==> src/rtl/st_pkg.sv <==
// ---------------------------------------------------------------------------
// st_pkg
//   Shared types and helpers for the broadcast stream splitter.
//
//   frame_state_e : frame tracking state. SOF means the next accepted beat
//                   opens a new frame; MID means a frame is in progress.
//   keep_width()  : number of byte-enable bits for a given data width.
// ---------------------------------------------------------------------------
package st_pkg;

    typedef enum logic {
        SOF = 1'b0,
        MID = 1'b1
    } frame_state_e;

    // One tkeep bit per data byte; data widths are whole bytes.
    function automatic int keep_width(input int data_w);
        return data_w / 8;
    endfunction

endpackage

==> src/rtl/st_fifo.sv <==
// ---------------------------------------------------------------------------
// st_fifo
//   Synchronous single-clock FIFO with a combinational read port.
//   The head entry is visible on rd_data whenever empty is low, so a word
//   pushed into an empty FIFO appears one cycle after the push edge.
//
// Parameters
//   WIDTH   : word width in bits
//   DEPTH   : number of entries (power of 2, >= 2)
//
// Ports
//   clk      in   rising-edge clock
//   reset_n  in   asynchronous active-low reset (empties the FIFO)
//   push     in   write wr_data this cycle (ignored when full)
//   wr_data  in   WIDTH  word to write
//   pop      in   discard the head entry this cycle (ignored when empty)
//   rd_data  out  WIDTH  head entry
//   full     out  count == DEPTH
//   empty    out  count == 0
//   count    out  number of stored entries
// ---------------------------------------------------------------------------
module st_fifo #(
    parameter int WIDTH = 8,
    parameter int DEPTH = 4
) (
    input  logic                       clk,
    input  logic                       reset_n,
    input  logic                       push,
    input  logic [WIDTH-1:0]           wr_data,
    input  logic                       pop,
    output logic [WIDTH-1:0]           rd_data,
    output logic                       full,
    output logic                       empty,
    output logic [$clog2(DEPTH+1)-1:0] count
);

    localparam int PTR_W = $clog2(DEPTH);
    localparam int CNT_W = $clog2(DEPTH + 1);

    logic [WIDTH-1:0] mem [DEPTH];
    logic [PTR_W-1:0] wr_ptr;
    logic [PTR_W-1:0] rd_ptr;
    logic [CNT_W-1:0] cnt;
    logic             do_push;
    logic             do_pop;

    assign full    = (cnt == CNT_W'(DEPTH));
    assign empty   = (cnt == '0);
    assign do_push = push & ~full;
    assign do_pop  = pop & ~empty;

    // Pointers are exactly log2(DEPTH) bits wide, so the natural binary
    // overflow gives the modulo-DEPTH wrap. A simultaneous push and pop
    // moves both pointers and leaves the occupancy unchanged.
    always_ff @(posedge clk or negedge reset_n) begin
        if (!reset_n) begin
            wr_ptr <= '0;
            rd_ptr <= '0;
            cnt    <= '0;
        end else begin
            if (do_push) begin
                wr_ptr <= wr_ptr + PTR_W'(1);
            end
            if (do_pop) begin
                rd_ptr <= rd_ptr + PTR_W'(1);
            end
            case ({do_push, do_pop})
                2'b10:   cnt <= cnt + CNT_W'(1);
                2'b01:   cnt <= cnt - CNT_W'(1);
                default: cnt <= cnt;
            endcase
        end
    end

    // Storage carries no reset; the pointers alone define what is valid.
    always_ff @(posedge clk) begin
        if (do_push) begin
            mem[wr_ptr] <= wr_data;
        end
    end

    assign rd_data = mem[rd_ptr];
    assign count   = cnt;

endmodule

==> src/rtl/st_bcast_splitter.sv <==
// ---------------------------------------------------------------------------
// st_bcast_splitter
//   Broadcasts one input stream to up to N_OUT output streams. Every output
//   channel has its own FIFO, so a slow channel only holds off the input
//   once its own buffer is full; the others keep draining.
//
//   The set of channels that receive a frame is taken from out_en_i at the
//   first beat of the frame and held for the rest of it.
//
// Parameters
//   DATA_W     : data width in bits (multiple of 8)
//   N_OUT      : number of output channels (1..8)
//   FIFO_DEPTH : per-channel buffer depth in beats (power of 2, >= 2)
//
// Ports
//   clk        in   rising-edge clock
//   reset_n    in   asynchronous active-low reset
//   s_tdata_i  in   DATA_W          input data
//   s_tkeep_i  in   DATA_W/8        input byte enables
//   s_tvld_i   in   input valid
//   s_tlast_i  in   input end of frame
//   s_trdy_o   out  input ready
//   out_en_i   in   N_OUT           channel enable mask, used at frame start
//   m_tdata_o  out  N_OUT*DATA_W    channel k at [k*DATA_W +: DATA_W]
//   m_tkeep_o  out  N_OUT*DATA_W/8  channel k at [k*DATA_W/8 +: DATA_W/8]
//   m_tvld_o   out  N_OUT           per-channel valid
//   m_tlast_o  out  N_OUT           per-channel end of frame
//   m_trdy_i   in   N_OUT           per-channel ready
//   busy_o     out  high while a frame is in progress
// ---------------------------------------------------------------------------
module st_bcast_splitter
    import st_pkg::*;
#(
    parameter int DATA_W     = 32,
    parameter int N_OUT      = 3,
    parameter int FIFO_DEPTH = 4
) (
    input  logic                                 clk,
    input  logic                                 reset_n,

    input  logic [DATA_W-1:0]                    s_tdata_i,
    input  logic [keep_width(DATA_W)-1:0]        s_tkeep_i,
    input  logic                                 s_tvld_i,
    input  logic                                 s_tlast_i,
    output logic                                 s_trdy_o,

    input  logic [N_OUT-1:0]                     out_en_i,

    output logic [N_OUT*DATA_W-1:0]              m_tdata_o,
    output logic [N_OUT*keep_width(DATA_W)-1:0]  m_tkeep_o,
    output logic [N_OUT-1:0]                     m_tvld_o,
    output logic [N_OUT-1:0]                     m_tlast_o,
    input  logic [N_OUT-1:0]                     m_trdy_i,

    output logic                                 busy_o
);

    localparam int KEEP_W = keep_width(DATA_W);
    localparam int BEAT_W = DATA_W + KEEP_W + 1;
    localparam int CNT_W  = $clog2(FIFO_DEPTH + 1);

    frame_state_e      state_q;
    frame_state_e      state_d;
    logic [N_OUT-1:0]  mask_q;
    logic [N_OUT-1:0]  mask_d;
    logic [N_OUT-1:0]  active_mask;
    logic [N_OUT-1:0]  full_vec;
    logic [N_OUT-1:0]  empty_vec;
    logic [N_OUT-1:0]  push_vec;
    logic [N_OUT-1:0]  pop_vec;
    logic              accept;
    logic [BEAT_W-1:0] wr_beat;
    logic [BEAT_W-1:0] rd_beat [N_OUT];
    logic [CNT_W-1:0]  cnt_vec [N_OUT];

    // At the start of a frame the live enable mask decides the destination
    // set, so a single-beat frame needs no extra cycle. Inside a frame the
    // captured mask is used and out_en_i is ignored.
    assign active_mask = (state_q == SOF) ? out_en_i : mask_q;

    // Only a full FIFO of a channel that takes part in the frame can stall
    // the input. Fullness is the registered count, so a pop in the same
    // cycle does not open space until the next cycle. An all-zero mask
    // therefore never stalls and the beat is simply dropped.
    assign s_trdy_o = ~|(active_mask & full_vec);
    assign accept   = s_tvld_i & s_trdy_o;
    assign push_vec = {N_OUT{accept}} & active_mask;
    assign wr_beat  = {s_tlast_i, s_tkeep_i, s_tdata_i};
    assign busy_o   = (state_q == MID);

    // Frame state and the captured destination mask.
    always_ff @(posedge clk or negedge reset_n) begin
        if (!reset_n) begin
            state_q <= SOF;
            mask_q  <= '0;
        end else begin
            state_q <= state_d;
            mask_q  <= mask_d;
        end
    end

    // Frame tracking follows accepted beats only, including frames that go
    // nowhere, so the next frame boundary is always found correctly.
    always_comb begin
        state_d = state_q;
        mask_d  = mask_q;
        if (accept) begin
            case (state_q)
                SOF: begin
                    mask_d = out_en_i;
                    if (!s_tlast_i) begin
                        state_d = MID;
                    end
                end
                MID: begin
                    if (s_tlast_i) begin
                        state_d = SOF;
                    end
                end
                default: state_d = SOF;
            endcase
        end
    end

    // One buffer per output channel; each pops on its own handshake.
    for (genvar k = 0; k < N_OUT; k++) begin : g_ch
        st_fifo #(
            .WIDTH (BEAT_W),
            .DEPTH (FIFO_DEPTH)
        ) u_fifo (
            .clk     (clk),
            .reset_n (reset_n),
            .push    (push_vec[k]),
            .wr_data (wr_beat),
            .pop     (pop_vec[k]),
            .rd_data (rd_beat[k]),
            .full    (full_vec[k]),
            .empty   (empty_vec[k]),
            .count   (cnt_vec[k])
        );

        assign m_tvld_o[k]                     = ~empty_vec[k];
        assign pop_vec[k]                      = m_tvld_o[k] & m_trdy_i[k];
        assign m_tdata_o[k*DATA_W +: DATA_W]   = rd_beat[k][DATA_W-1:0];
        assign m_tkeep_o[k*KEEP_W +: KEEP_W]   = rd_beat[k][DATA_W +: KEEP_W];
        assign m_tlast_o[k]                    = rd_beat[k][BEAT_W-1];

        // The occupancy never exceeds the depth and full tracks it exactly.
        a_cnt_sane : assert property (
            @(posedge clk) disable iff (!reset_n)
            (cnt_vec[k] <= CNT_W'(FIFO_DEPTH)) &&
            (full_vec[k] == (cnt_vec[k] == CNT_W'(FIFO_DEPTH)))
        );
    end

endmodule
==> config.mk <==
export PLATFORM = asap7
export DESIGN_NAME = st_bcast_splitter
export DESIGN_NICKNAME = d
export VERILOG_FILES = /design/src/rtl/st_pkg.sv /design/src/rtl/st_fifo.sv /design/src/rtl/st_bcast_splitter.sv
export SDC_FILE = /design/constraint.sdc
export NUM_CORES = 1
export LEC_CHECK = 0
export ABC_AREA = 0
export BUFFER_PORTS_ARGS = -buffer_cell BUFx2_ASAP7_75t_R
export CAP_MARGIN = 20
export CORE_ASPECT_RATIO = 1.4
export CORE_MARGIN = 1
export CORE_UTILIZATION = 30
export CORNER = TC
export DETAILED_ROUTE_END_ITERATION = 8
export GPL_TIMING_DRIVEN = 0
export SLEW_MARGIN = 0
export SYNTH_ARGS = -nofsm -noshare
export SYNTH_HDL_FRONTEND = slang
export SYNTH_HIERARCHICAL = 1
export SYNTH_MINIMUM_KEEP_SIZE = 0
export SYNTH_SLANG_ARGS = --single-unit
==> constraint.sdc <==
# times in ps, capacitances in fF
create_clock -name clk -period 930 [get_ports clk]
set_clock_uncertainty 15 [all_clocks]
set_input_delay 93 -clock clk [delete_from_list [all_inputs] [get_ports clk]]
set_output_delay 93 -clock clk [all_outputs]
set_load 10 [all_outputs]
## Word level (Yosys, flattened, before mapping)

Memory sizes are Yosys's and may differ from the RTL's.
Index checks and enable logic that the tools add are counted.

| storage, ports and cells | value |
|---|---|
| register bits | 25 |
| latch bits | 0 |
| RAM bits | 444 |
| bits in read-only memories | 0 |
| bits of input ports | 46 |
| logic and storage cells | 72 |
| memories | 3 |

Memories:

| memory | words | bits a word | read ports | clocked after memory_dff | wr ports | line | text |
|---|---|---|---|---|---|---|---|
| g_ch[0].u_fifo.mem | 4 | 37 | 1 | 0 | 1 | st_fifo.sv:40 | `logic [WIDTH-1:0] mem [DEPTH];` |
| g_ch[1].u_fifo.mem | 4 | 37 | 1 | 0 | 1 | st_fifo.sv:40 |  |
| g_ch[2].u_fifo.mem | 4 | 37 | 1 | 0 | 1 | st_fifo.sv:40 |  |

| operators by class | value |
|---|---|
| add/sub/neg operators | 12 |
| multiply operators | 0 |
| div/mod/pow operators | 0 |
| order comparisons | 0 |
| equal/unequal tests | 9 |
| shift-type cells | 0 |
| muxes and demuxes | 11 |
| bitwise operators | 18 |
| reductions and logical operators | 8 |

Operator list:

| operator | number |
|---|---|
| 3-bit case mux with 2 select lines | 3 |
| 2-bit by 1-bit adder with 2-bit output, second input constant | 6 |
| 1-bit AND | 10 |
| 3-bit by 1-bit adder with 3-bit output, second input constant | 3 |
| 3-bit == test, second input constant | 3 |
| 3-bit logical NOT | 3 |
| 3-bit by 1-bit subtractor with 3-bit output, second input constant | 3 |
| 1-bit 2-to-1 mux | 7 |
| 3-bit AND | 2 |
| 2-bit by 1-bit == test with 1-bit output, second input constant | 3 |
| 2-bit == test, second input constant | 3 |
| 1-bit inverter | 6 |
| 2-bit nonzero test | 3 |
| 3-bit 2-to-1 mux | 1 |
| 3-bit OR reduction | 1 |
| 1-bit logical NOT | 1 |

## Logic depth before layout (Yosys ltp)

Gate-level depths: netlist of the first run.

| logic depth | value |
|---|---|
| word-level depth | 9 |
| depth in mapped cells | 12 |
| depth with buffers taken out | 10 |

## Modules after synthesis

The synthesis of the first run kept the hierarchy.

By module, submodules not included:

| module | instances | cells each | area each (µm²) | sequential area each (µm²) |
|---|---|---|---|---|
| st_fifo | 3 | 811 | 102.760 | 45.810 |
| st_bcast_splitter | 1 | 51 | 5.482 | 1.516 |

## Least setup slack after synthesis of the first run

Ideal clock, no wire load.

| timing path | value |
|---|---|
| path type | reg2reg |
| from | register g_ch[2].u_fifo.cnt[0] |
| to | memory g_ch[0].u_fifo/mem[0][0] (netlist bit) |
| data arrival time | 356.0 ps |
| path slack | 539.0 ps |
| stages on the path, launching flop included | 12 |
| clock period less this slack | 391.0 ps |
| cell sequence | DFFASRHQNx1 -> NAND2x2 -> NOR2x1 -> INVx1 -> AO21x1 -> AND4x2 -> AND2x2 -> AND2x2 -> OA211x2 -> BUFx6f -> BUFx2 -> AO21x1 |

| on the way | value |
|---|---|
| cells in the longest elaborated chain, start to end | 9 |

Ends and longest elaborated chain:

| what | line | text |
|---|---|---|
| start: declaration | st_fifo.sv:43 | `logic [CNT_W-1:0] cnt;` |
| start signal: assignment | st_fifo.sv:68 | `2'b10: cnt <= cnt + CNT_W'(1);` |
| start signal: assignment | st_fifo.sv:69 | `2'b01: cnt <= cnt - CNT_W'(1);` |
| start signal: assignment | st_fifo.sv:70 | `default: cnt <= cnt;` |
| 3-bit == test | st_fifo.sv:47 | `assign full = (cnt == CNT_W'(DEPTH));` |
| named net full_vec[2] | st_bcast_splitter.sv:67 | `logic [N_OUT-1:0] full_vec;` |
| 3-bit AND | st_bcast_splitter.sv:85 | `assign s_trdy_o = ~\|(active_mask & full_vec);` |
| 3-bit OR reduction | st_bcast_splitter.sv:85 |  |
| 1-bit logical NOT | st_bcast_splitter.sv:85 |  |
| 1-bit AND | st_bcast_splitter.sv:86 | `assign accept = s_tvld_i & s_trdy_o;` |
| 3-bit AND | st_bcast_splitter.sv:87 | `assign push_vec = {N_OUT{accept}} & active_mask;` |
| named net push_vec[0] | st_bcast_splitter.sv:69 | `logic [N_OUT-1:0] push_vec;` |
| 1-bit AND | st_fifo.sv:49 | `assign do_push = push & ~full;` |
| 1-bit 2-to-1 mux | st_fifo.sv:77 | `if (do_push) begin` |
| 1-bit 2-to-1 mux (not written as such) | st_fifo.sv:78 | `mem[wr_ptr] <= wr_data;` |
| end: declaration | st_fifo.sv:40 |  |

The timed path passes the listed nets, and every way through them passes these cells.

## Final worst setup path of the first run

| timing path | value |
|---|---|
| from | register g_ch[2].u_fifo.rd_ptr[0] |
| to | output port m_tdata_o[83] |

| on the way | value |
|---|---|
| cells in the longest elaborated chain, start to end | 1 |

Ends and longest elaborated chain:

| what | line | text |
|---|---|---|
| start: declaration | st_fifo.sv:42 | `logic [PTR_W-1:0] rd_ptr;` |
| start signal: assignment | st_fifo.sv:65 | `rd_ptr <= rd_ptr + PTR_W'(1);` |
| memory read 4 x 37 bit | n/a |  |
| end: declaration | st_bcast_splitter.sv:49 | `output logic [N_OUT*DATA_W-1:0] m_tdata_o,` |

No other way between the ends.

==> out/metrics.csv, run 1 <==
stage,metric,value,unit
placement,GPL Wtd Cong,0.559,
final_layout,final cell count without fillers,3063,
sta,Setup TNS,0,ps
power_and_ir_drop,Logic pwr share,55.2,%
clock_tree,CTS sink count,469,
logic_synthesis,Synth area leader,DFFHQNx1,
critical_path,worst-path maximum fanout,10,
final_layout,Antenna Cells,0,
global_routing,vias in the first global route,19584,
clock_tree,CTS max path bufs,3,
outcome,status,"complete, no violations",
critical_path,WP data arrival,375,ps
critical_path,path depth of the worst reg2reg path,11,
global_routing,Tot GR Track Use,7.64,%
logic_synthesis,"Avg Cell Area, Syn",0.126,um2
routing,DRT Pass-1 Iters,4,
critical_path,Setup CP Type,reg -> out,
power_and_ir_drop,LEAKAGE,286,nW
routing,post-route ant nets,0,
logic_synthesis,main combinational cell family by area after synthesis,compound AO/OA/AOI/OAI gates,
routing,M4 wire len,502,um
logic_synthesis,post-synthesis register bit count,469,
power_and_ir_drop,clock network fraction of design power,10.8,%
clock_tree,clock insertion delay at the later pin of the skew report,97,ps
sta,hold slack,13.7,ps
sta,min Tclk post-route,483,ps
critical_path,critical path capture point type,output pin,
routing,wire length on M3,3890,um
critical_path,R2R setup slack,482,ps
power_and_ir_drop,VDD IR max,0.00491,V
sta,f_max,2070,MHz
routing,DRT M2 WL,3230,um
sta,final setup fails,0,
placement,I/O Buffers,161,
critical_path,crit path from,g_ch[2].u_fifo/rd_ptr[0],
logic_synthesis,"Distinct cells, synth",30,
sta,worst slew pin tran,141,ps
critical_path,R2R Path End,g_ch[0].u_fifo/mem[2][6],
logic_synthesis,"Seq/Total Area, Yosys",44.3,%
final_layout,Finished Cell Area,347,um2
final_layout,layout cell share with drive strength beyond 1,27.3,%
logic_synthesis,post-synthesis adder-cell area fraction,0,%
logic_synthesis,cells after synthesis,2484,
power_and_ir_drop,NetSw,1.69,mW
die,core area,1040,um2
critical_path,Required @ worst endpoint,822,ps
logic_synthesis,post-synthesis compound-gate area fraction,24.7,%
routing,1st-iter DRT viols,441,
routing,Routed WL,7760,um
routing,Vias,21755,
die,die area,1180,um2
sta,Fin. Hold Viols,0,
final_layout,Layout Area Growth over Synthesis,10.6,%
die,row cnt,141,
critical_path,CP Launch Type,register,
clock_tree,CTS tree,done,
final_layout,Fillers,5121,
job,Max-Cap Viols,0,
power_and_ir_drop,sw frac,42.6,%
sta,RSZ-0062 raised after global routing,no,
routing,WL/cell,2.53,um
power_and_ir_drop,sequential share of power,34.0,%
placement,dpl hpwl,5700,um
routing,drt drc,0,
sta,Worst slew margin,56.1,%
clock_tree,Root Buffer,BUFx8,
final_layout,Total Nets Final,2739,
worst_hold_path,Hold WC Path Type,in -> async,
power_and_ir_drop,Internal Power,2.28,mW
clock_tree,H-tree levels,1,
routing,Via density,7.10,
die,width of the die,29.3,um
sta,max-slew violation count,0,
global_routing,first-pass GRT wire length,11300,um
critical_path,worst r2r src,g_ch[0].u_fifo/count[0],
placement,Placed Instances,3019,
sta,Final Cycle Share,51.9,%
clock_tree,number of setup buffers added after CTS,0,
global_routing,grt total ovfl,0,
die,Initial Util,30.2,%
routing,top layer in use,M5,
logic_synthesis,simple-gate portion of the synthesized area,20.8,%
die,Die Y,40.3,um
die,Top Ports,162,
logic_synthesis,post-synthesis xor/xnor area fraction,0.767,%
clock_tree,CTS buffer count,24,
logic_synthesis,synth warn,35,
final_layout,utilization after layout,33.4,%
clock_tree,clk slew on worst S/H paths,21,ps
placement,Post-DP Area,337,um2
logic_synthesis,Synth top area share,41.3,%
logic_synthesis,Synth area leaders,"DFFHQNx1, AO21x1, NOR2x1, NAND2x1, OA211x2",
global_routing,largest net degree at the start of global routing,26,
logic_synthesis,post-synthesis cell area,314,um2
power_and_ir_drop,pwr dens,11500,nW/um2
## routing by layer
metal | global-route usage, % | vias to the layer above
M7 | 0 | -
M3 | 16.4 | 843
M2 | 18.0 | 12286
M1 | - | 8502
M4 | 1.34 | 124
M6 | 0 | 0
M5 | 1.15 | 0
## cells in the mapped netlist, drive strengths merged
| cell type | n |
|---|---|
| NOR2 | 343 |
| AND5 | 1 |
| AND2 | 12 |
| OR4 | 2 |
| NAND2 | 235 |
| AO21 | 560 |
| OA21 | 118 |
| OR2 | 9 |
| OR3 | 14 |
| AND3 | 120 |
| DFFASRHQN | 25 |
| OA22 | 1 |
| XNOR2 | 12 |
| XOR2 | 3 |
| DFFHQN | 444 |
| OA222 | 3 |
| BUF | 187 |
| OR5 | 1 |
| INV | 259 |
| AOI21 | 2 |
| TIEHI | 4 |
| OAI21 | 4 |
| OA211 | 123 |
| AND4 | 2 |
## registers in the layout, indices dropped and copies added (netlist names)
register / count
busy_o: 1
mask_q: 3
g_ch.u_fifo/wr_ptr: 6
g_ch.u_fifo/count: 9
g_ch.u_fifo/mem: 444
g_ch.u_fifo/rd_ptr: 6
## layout by cell type (no fill, tap or decap), drive strengths merged
cell       instances
INV              262
DFFHQN           444
DFFASRHQN         25
OA222              3
OR2                9
OR4                2
AOI21              2
OA22               1
TIEHI             25
OR3               14
XOR2               3
NOR2             343
AND2              12
XNOR2             12
AND3             120
OA21             118
AND4               2
BUF              389
OR5                1
NAND2            235
AND5               1
OA211            123
AO21             560
OAI21              4
## worst max-delay path, cell delays in order, from the launching register on
cell and delay [ps]:
DFFASRHQNx1 57, BUFx3 25, BUFx2 35, BUFx3 39
NAND2x1 19, OA21x2 23, AO21x1 27, BUFx2 43
## cells by family (layout without fill, tap and decap cells)
logic type                after synthesis  in the layout
AOI/OAI and AO/OA                     811            811
DFF                                   469            469
other                                   4             25
buffers and inverters                 446            651
and+or+nand+nor                       739            739
xor gates and xnor gates               15             15
## cell type report
type | instances | area (um2) | share of cell area [%]
tap | 353 | 10.3 | 2.97
timing repair buffer | 162 | 11.8 | 3.40
clock inverter | 3 | 0.219 | 0.0630
clock buffer | 40 | 10.0 | 2.88
buffer | 187 | 18.1 | 5.21
multi-input combinational | 1565 | 145 | 41.9
tie | 25 | 1.09 | 0.315
sequential | 469 | 139 | 40.0
inverter | 259 | 11.3 | 3.26
## through the flow
step | power [mW] | setup WS (ps)
finish | 3.98 | 447
detailed placement | 3.58 | 477
global route | 4.11 | 434
global placement | 3.57 | 476
CTS | 4.00 | 443
floorplan | 3.19 | 539
## power by group through the flow
stage,registers (mW),logic [mW],clock network [mW]
after floorplan,1.36,1.83,0
after global placement,1.38,2.19,0
after detailed placement,1.38,2.20,0
after CTS,1.35,2.21,0.435
after global routing,1.37,2.29,0.450
final,1.35,2.19,0.430
## repair_timing
item,in CTS,in global routing
endpoints found under the setup margin,0,0
gates resized for setup,0,0
endpoints found under the hold margin,9,0
hold buffers,1,0
## how the worst max path moves through the flow
| stage | endpoint | slack, ps | cells past startpoint |
|---|---|---|---|
| floorplan | g_ch[0].u_fifo/mem[0][0] | 539 | 11 |
| global placement | g_ch[0].u_fifo/mem[2][6] | 476 | 11 |
| detailed placement | g_ch[0].u_fifo/mem[2][9] | 477 | 11 |
| CTS | m_tdata_o[55] | 443 | 7 |
| global route | m_tdata_o[57] | 434 | 7 |
| finish | m_tdata_o[83] | 447 | 7 |
Power figures use the tool's default switching activity.
==> run 2: changes to the inputs <==
--- a/config.mk
+++ b/config.mk
@@ -5,7 +5,7 @@
 export SDC_FILE = /design/constraint.sdc
 export NUM_CORES = 1
 export LEC_CHECK = 0
-export ABC_AREA = 0
+export ABC_AREA = 1
 export BUFFER_PORTS_ARGS = -buffer_cell BUFx2_ASAP7_75t_R
 export CAP_MARGIN = 20
 export CORE_ASPECT_RATIO = 1.4
==> constraint.sdc (replaced) <==
# times in ps, capacitances in fF
create_clock -name clk -period 390 [get_ports clk]
set_clock_uncertainty 15 [all_clocks]
set_input_delay 39 -clock clk [delete_from_list [all_inputs] [get_ports clk]]
set_output_delay 39 -clock clk [all_outputs]
set_load 10 [all_outputs]
==> run 2 against run 1 <==
  * The run now ends with setup timing unresolved
  * Via count shrank 0.61%
  * Global-route usage increased by 0.45 points
  * Clock power is 150% higher
  * Register-to-register slack got worse by 500 ps
  * Core utilization grew 6.7 points
  * Setup slack worse by 460 ps
  * Critical path type is now reg -> reg
==> out/metrics.csv, run 2 <==
stage,metric,value,unit,change
sta,final setup fails,262,,+262
sta,PnR worst setup slack,-14.4,ps,-462 ps
sta,Final Cycle Share,104,%,
power_and_ir_drop,pwr dens,27400,nW/um2,+140%
logic_synthesis,cells after synthesis,2249,,-9.5%
placement,dpl hpwl,5740,um,+0.83%
routing,drt drc,0,,unchanged
global_routing,first-pass GRT wire length,11500,um,+1.3%
final_layout,"Most flops, register",g_ch.u_fifo/mem,,
placement,I/O Buffers,161,,unchanged
logic_synthesis,top post-synthesis cells by count,"AO21x1, NOR2x1, DFFHQNx1",,
critical_path,Setup CP Type,reg -> reg,,
die,row cnt,137,,-2.8%
routing,Routed WL,8130,um,+4.8%
clock_tree,clock insertion delay at the later pin of the skew report,100,ps,+3 ps
final_layout,Antenna Cells,0,,unchanged
die,Die Y,39.1,um,-2.8%
logic_synthesis,synth warn,35,,unchanged
logic_synthesis,"Seq/Total Area, Yosys",47.1,%,+2.8 points
clock_tree,clk slew on worst S/H paths,19,ps,-3 ps
placement,dpl ws,-39.2,ps,-516 ps
logic_synthesis,"Avg Cell Area, Syn",0.131,um2,+3.9%
logic_synthesis,"count leader, synth",AO21x1,,
critical_path,worst r2r src,busy_o,,
critical_path,R2R Path End,g_ch[1].u_fifo/mem[3][30],,
clock_tree,H-tree levels,1,,unchanged
logic_synthesis,post-synthesis cell area,295,um2,-5.9%
placement,Post-DP Area,328,um2,-2.6%
critical_path,critical path capture point type,register,,
logic_synthesis,Synth area leader,DFFHQNx1,,
final_layout,"most common cell after layout, fill and taps aside",AO21x1,,
final_layout,Layout Area Growth over Synthesis,32.9,%,
die,width of the die,28.5,um,-2.8%
sta,worst slew pin tran,152,ps,+11.7 ps
outcome,status,"finished, violations left",,
worst_hold_path,Hold WC Path Type,in -> async,,
clock_tree,CTS max path bufs,3,,unchanged
routing,Vias,21623,,-0.61%
critical_path,path depth of the worst reg2reg path,15,,+4
outcome,failing checks,setup timing,,
routing,1st-iter DRT viols,284,,-36%
logic_synthesis,post-synthesis register bit count,469,,unchanged
clock_tree,CTS buffer count,25,,+4.2%
sta,Fin. Hold Viols,0,,unchanged
logic_synthesis,Synth async-reset ratio,5.33,%,unchanged
routing,Via density,6.98,,-1.8%
critical_path,CP Launch Type,register,,
global_routing,vias in the first global route,20158,,+2.9%
routing,WL/cell,2.62,um,+3.5%
critical_path,WP data arrival,480,ps,+106 ps
routing,DRT Pass-1 Iters,4,,unchanged
final_layout,max FFs per register,444,,unchanged
power_and_ir_drop,VDD IR max,0.00768,V,+56%
power_and_ir_drop,LEAKAGE,373,nW,+31%
die,Initial Util,30.2,%,-0.057 points
power_and_ir_drop,Design Power,10.7,mW,+170%
logic_synthesis,"Distinct cells, synth",23,,-23%
final_layout,Total Nets Final,2783,,+1.6%
final_layout,"commonest cells after routing, fill and taps aside","AO21x1, DFFHQNx1, NOR2x1",,
critical_path,crit path from,busy_o,,
die,Top Ports,162,,unchanged
global_routing,grt total ovfl,0,,unchanged
final_layout,Finished Cell Area,392,um2,+13%
job,Max-Cap Viols,0,,unchanged
placement,GPL Wtd Cong,0.557,,-0.43%
logic_synthesis,Synth top area share,43.9,%,+2.6 points
die,die area,1120,um2,-5.6%
sta,max-slew violation count,0,,unchanged
logic_synthesis,dominant synthesized flop cell,DFFHQNx1,,
sta,RSZ-0062 raised after global routing,yes,,
routing,post-route ant nets,0,,unchanged
global_routing,Tot GR Track Use,8.10,%,+0.45 points
critical_path,worst-path maximum fanout,8,,-2
final_layout,layout cell share with drive strength beyond 1,33.7,%,+6.3 points
critical_path,Required @ worst endpoint,466,ps,-356 ps
sta,f_max,2470,MHz,
clock_tree,CTS sink count,469,,unchanged
critical_path,R2R setup slack,-14,ps,-496 ps
sta,min Tclk post-route,404,ps,
sta,Worst slew margin,52.4,%,-3.6 points
logic_synthesis,Synth area leaders,"DFFHQNx1, AO21x1, NOR2x1, NAND2x1, DFFASRHQNx1",,
clock_tree,CTS tree,done,,
die,core area,979,um2,-5.7%
global_routing,largest net degree at the start of global routing,27,,+3.8%
clock_tree,Root Buffer,BUFx8,,
run 2: metrics by stage:
| step | util [%] | std cells | hold slack, ps | setup TNS (ps) |
|---|---|---|---|---|
| final | 40.1 | 3099 | 3.88 | -1209 |
| after global routing | 40.1 | 3099 | 3.06 | -7856 |
| after CTS | 37.6 | 3001 | 0.198 | -3172 |
| after detailed placement | 33.5 | 2774 | 53.1 | -10237 |
| after global placement | 33.5 | 2774 | 51.4 | -8206 |
| after floorplan | - | 2270 | 2.84 | -2090 |
run 2: worst max-delay path by stage:
stage,endpoint
after global routing,g_ch[0].u_fifo/mem[0][27]
final,g_ch[1].u_fifo/mem[3][30]
after detailed placement,g_ch[0].u_fifo/mem[1][28]
after global placement,g_ch[0].u_fifo/mem[1][27]
after floorplan,g_ch[0].u_fifo/mem[1][14]
after CTS,g_ch[0].u_fifo/mem[1][22]
run 2: layout make-up:
type | instances | area (um2)
buffer | 164 | 26.2
clock buffer | 34 | 9.46
clock inverter | 12 | 1.95
fill | 4522 | 586
inverter | 37 | 1.79
multi-input combinational | 1573 | 154
sequential | 469 | 139
tap | 343 | 10.0
tie | 25 | 1.09
timing repair buffer | 442 | 48.9
run 2: where the power goes:
| group | leakage (nW) | internal (mW) | switching (mW) | total [mW] |
|---|---|---|---|---|
| logic | 250 | 2.95 | 3.22 | 6.17 |
| registers | 106 | 2.83 | 0.674 | 3.50 |
| clock network | 16.6 | 0.534 | 0.532 | 1.07 |
run 2: critical path, cell delays in order, from the launching register on:
cell and delay, ps:
DFFASRHQNx1 62, BUFx6f 28, AND2x4 22, OAI21x1 20, NAND2x2 14, NOR2x2 14, NAND2x2 18, NOR2x1 20
OAI21x1 30, BUFx3 31, NOR2x2 15, BUFx12f 24, BUFx6f 21, BUFx12f 18, NOR2x2 9, AO21x1 23
run 2: cells by family (layout without fill, tap and decap cells):
family / after synthesis / in the layout / share of synthesized area (%)
compound gates: 919 / 919 / 27.5
xor+xnor: 18 / 18 / 0.978
buf+inv: 203 / 689 / 5.31
flops: 469 / 469 / 47.1
other cells: 4 / 25 / 0.0593
simple gates: 636 / 636 / 19.1
run 2: per-layer routing:
| layer | wire, um | global-route usage (%) |
|---|---|---|
| M2 | 2840 | 16.9 |
| M6 | 0 | 0 |
| M7 | 0 | 0 |
| M5 | 176 | 1.31 |
| M3 | 4620 | 19.4 |
| M4 | 495 | 1.04 |
run 2: timing repair:
action,CTS,global route
gates resized for setup,464,294
setup endpoints to repair,558,557
gates cloned,11,39
hold buffers,133,0
hold endpoints to repair,483,0
setup buffers,37,61
pin swaps,22,22
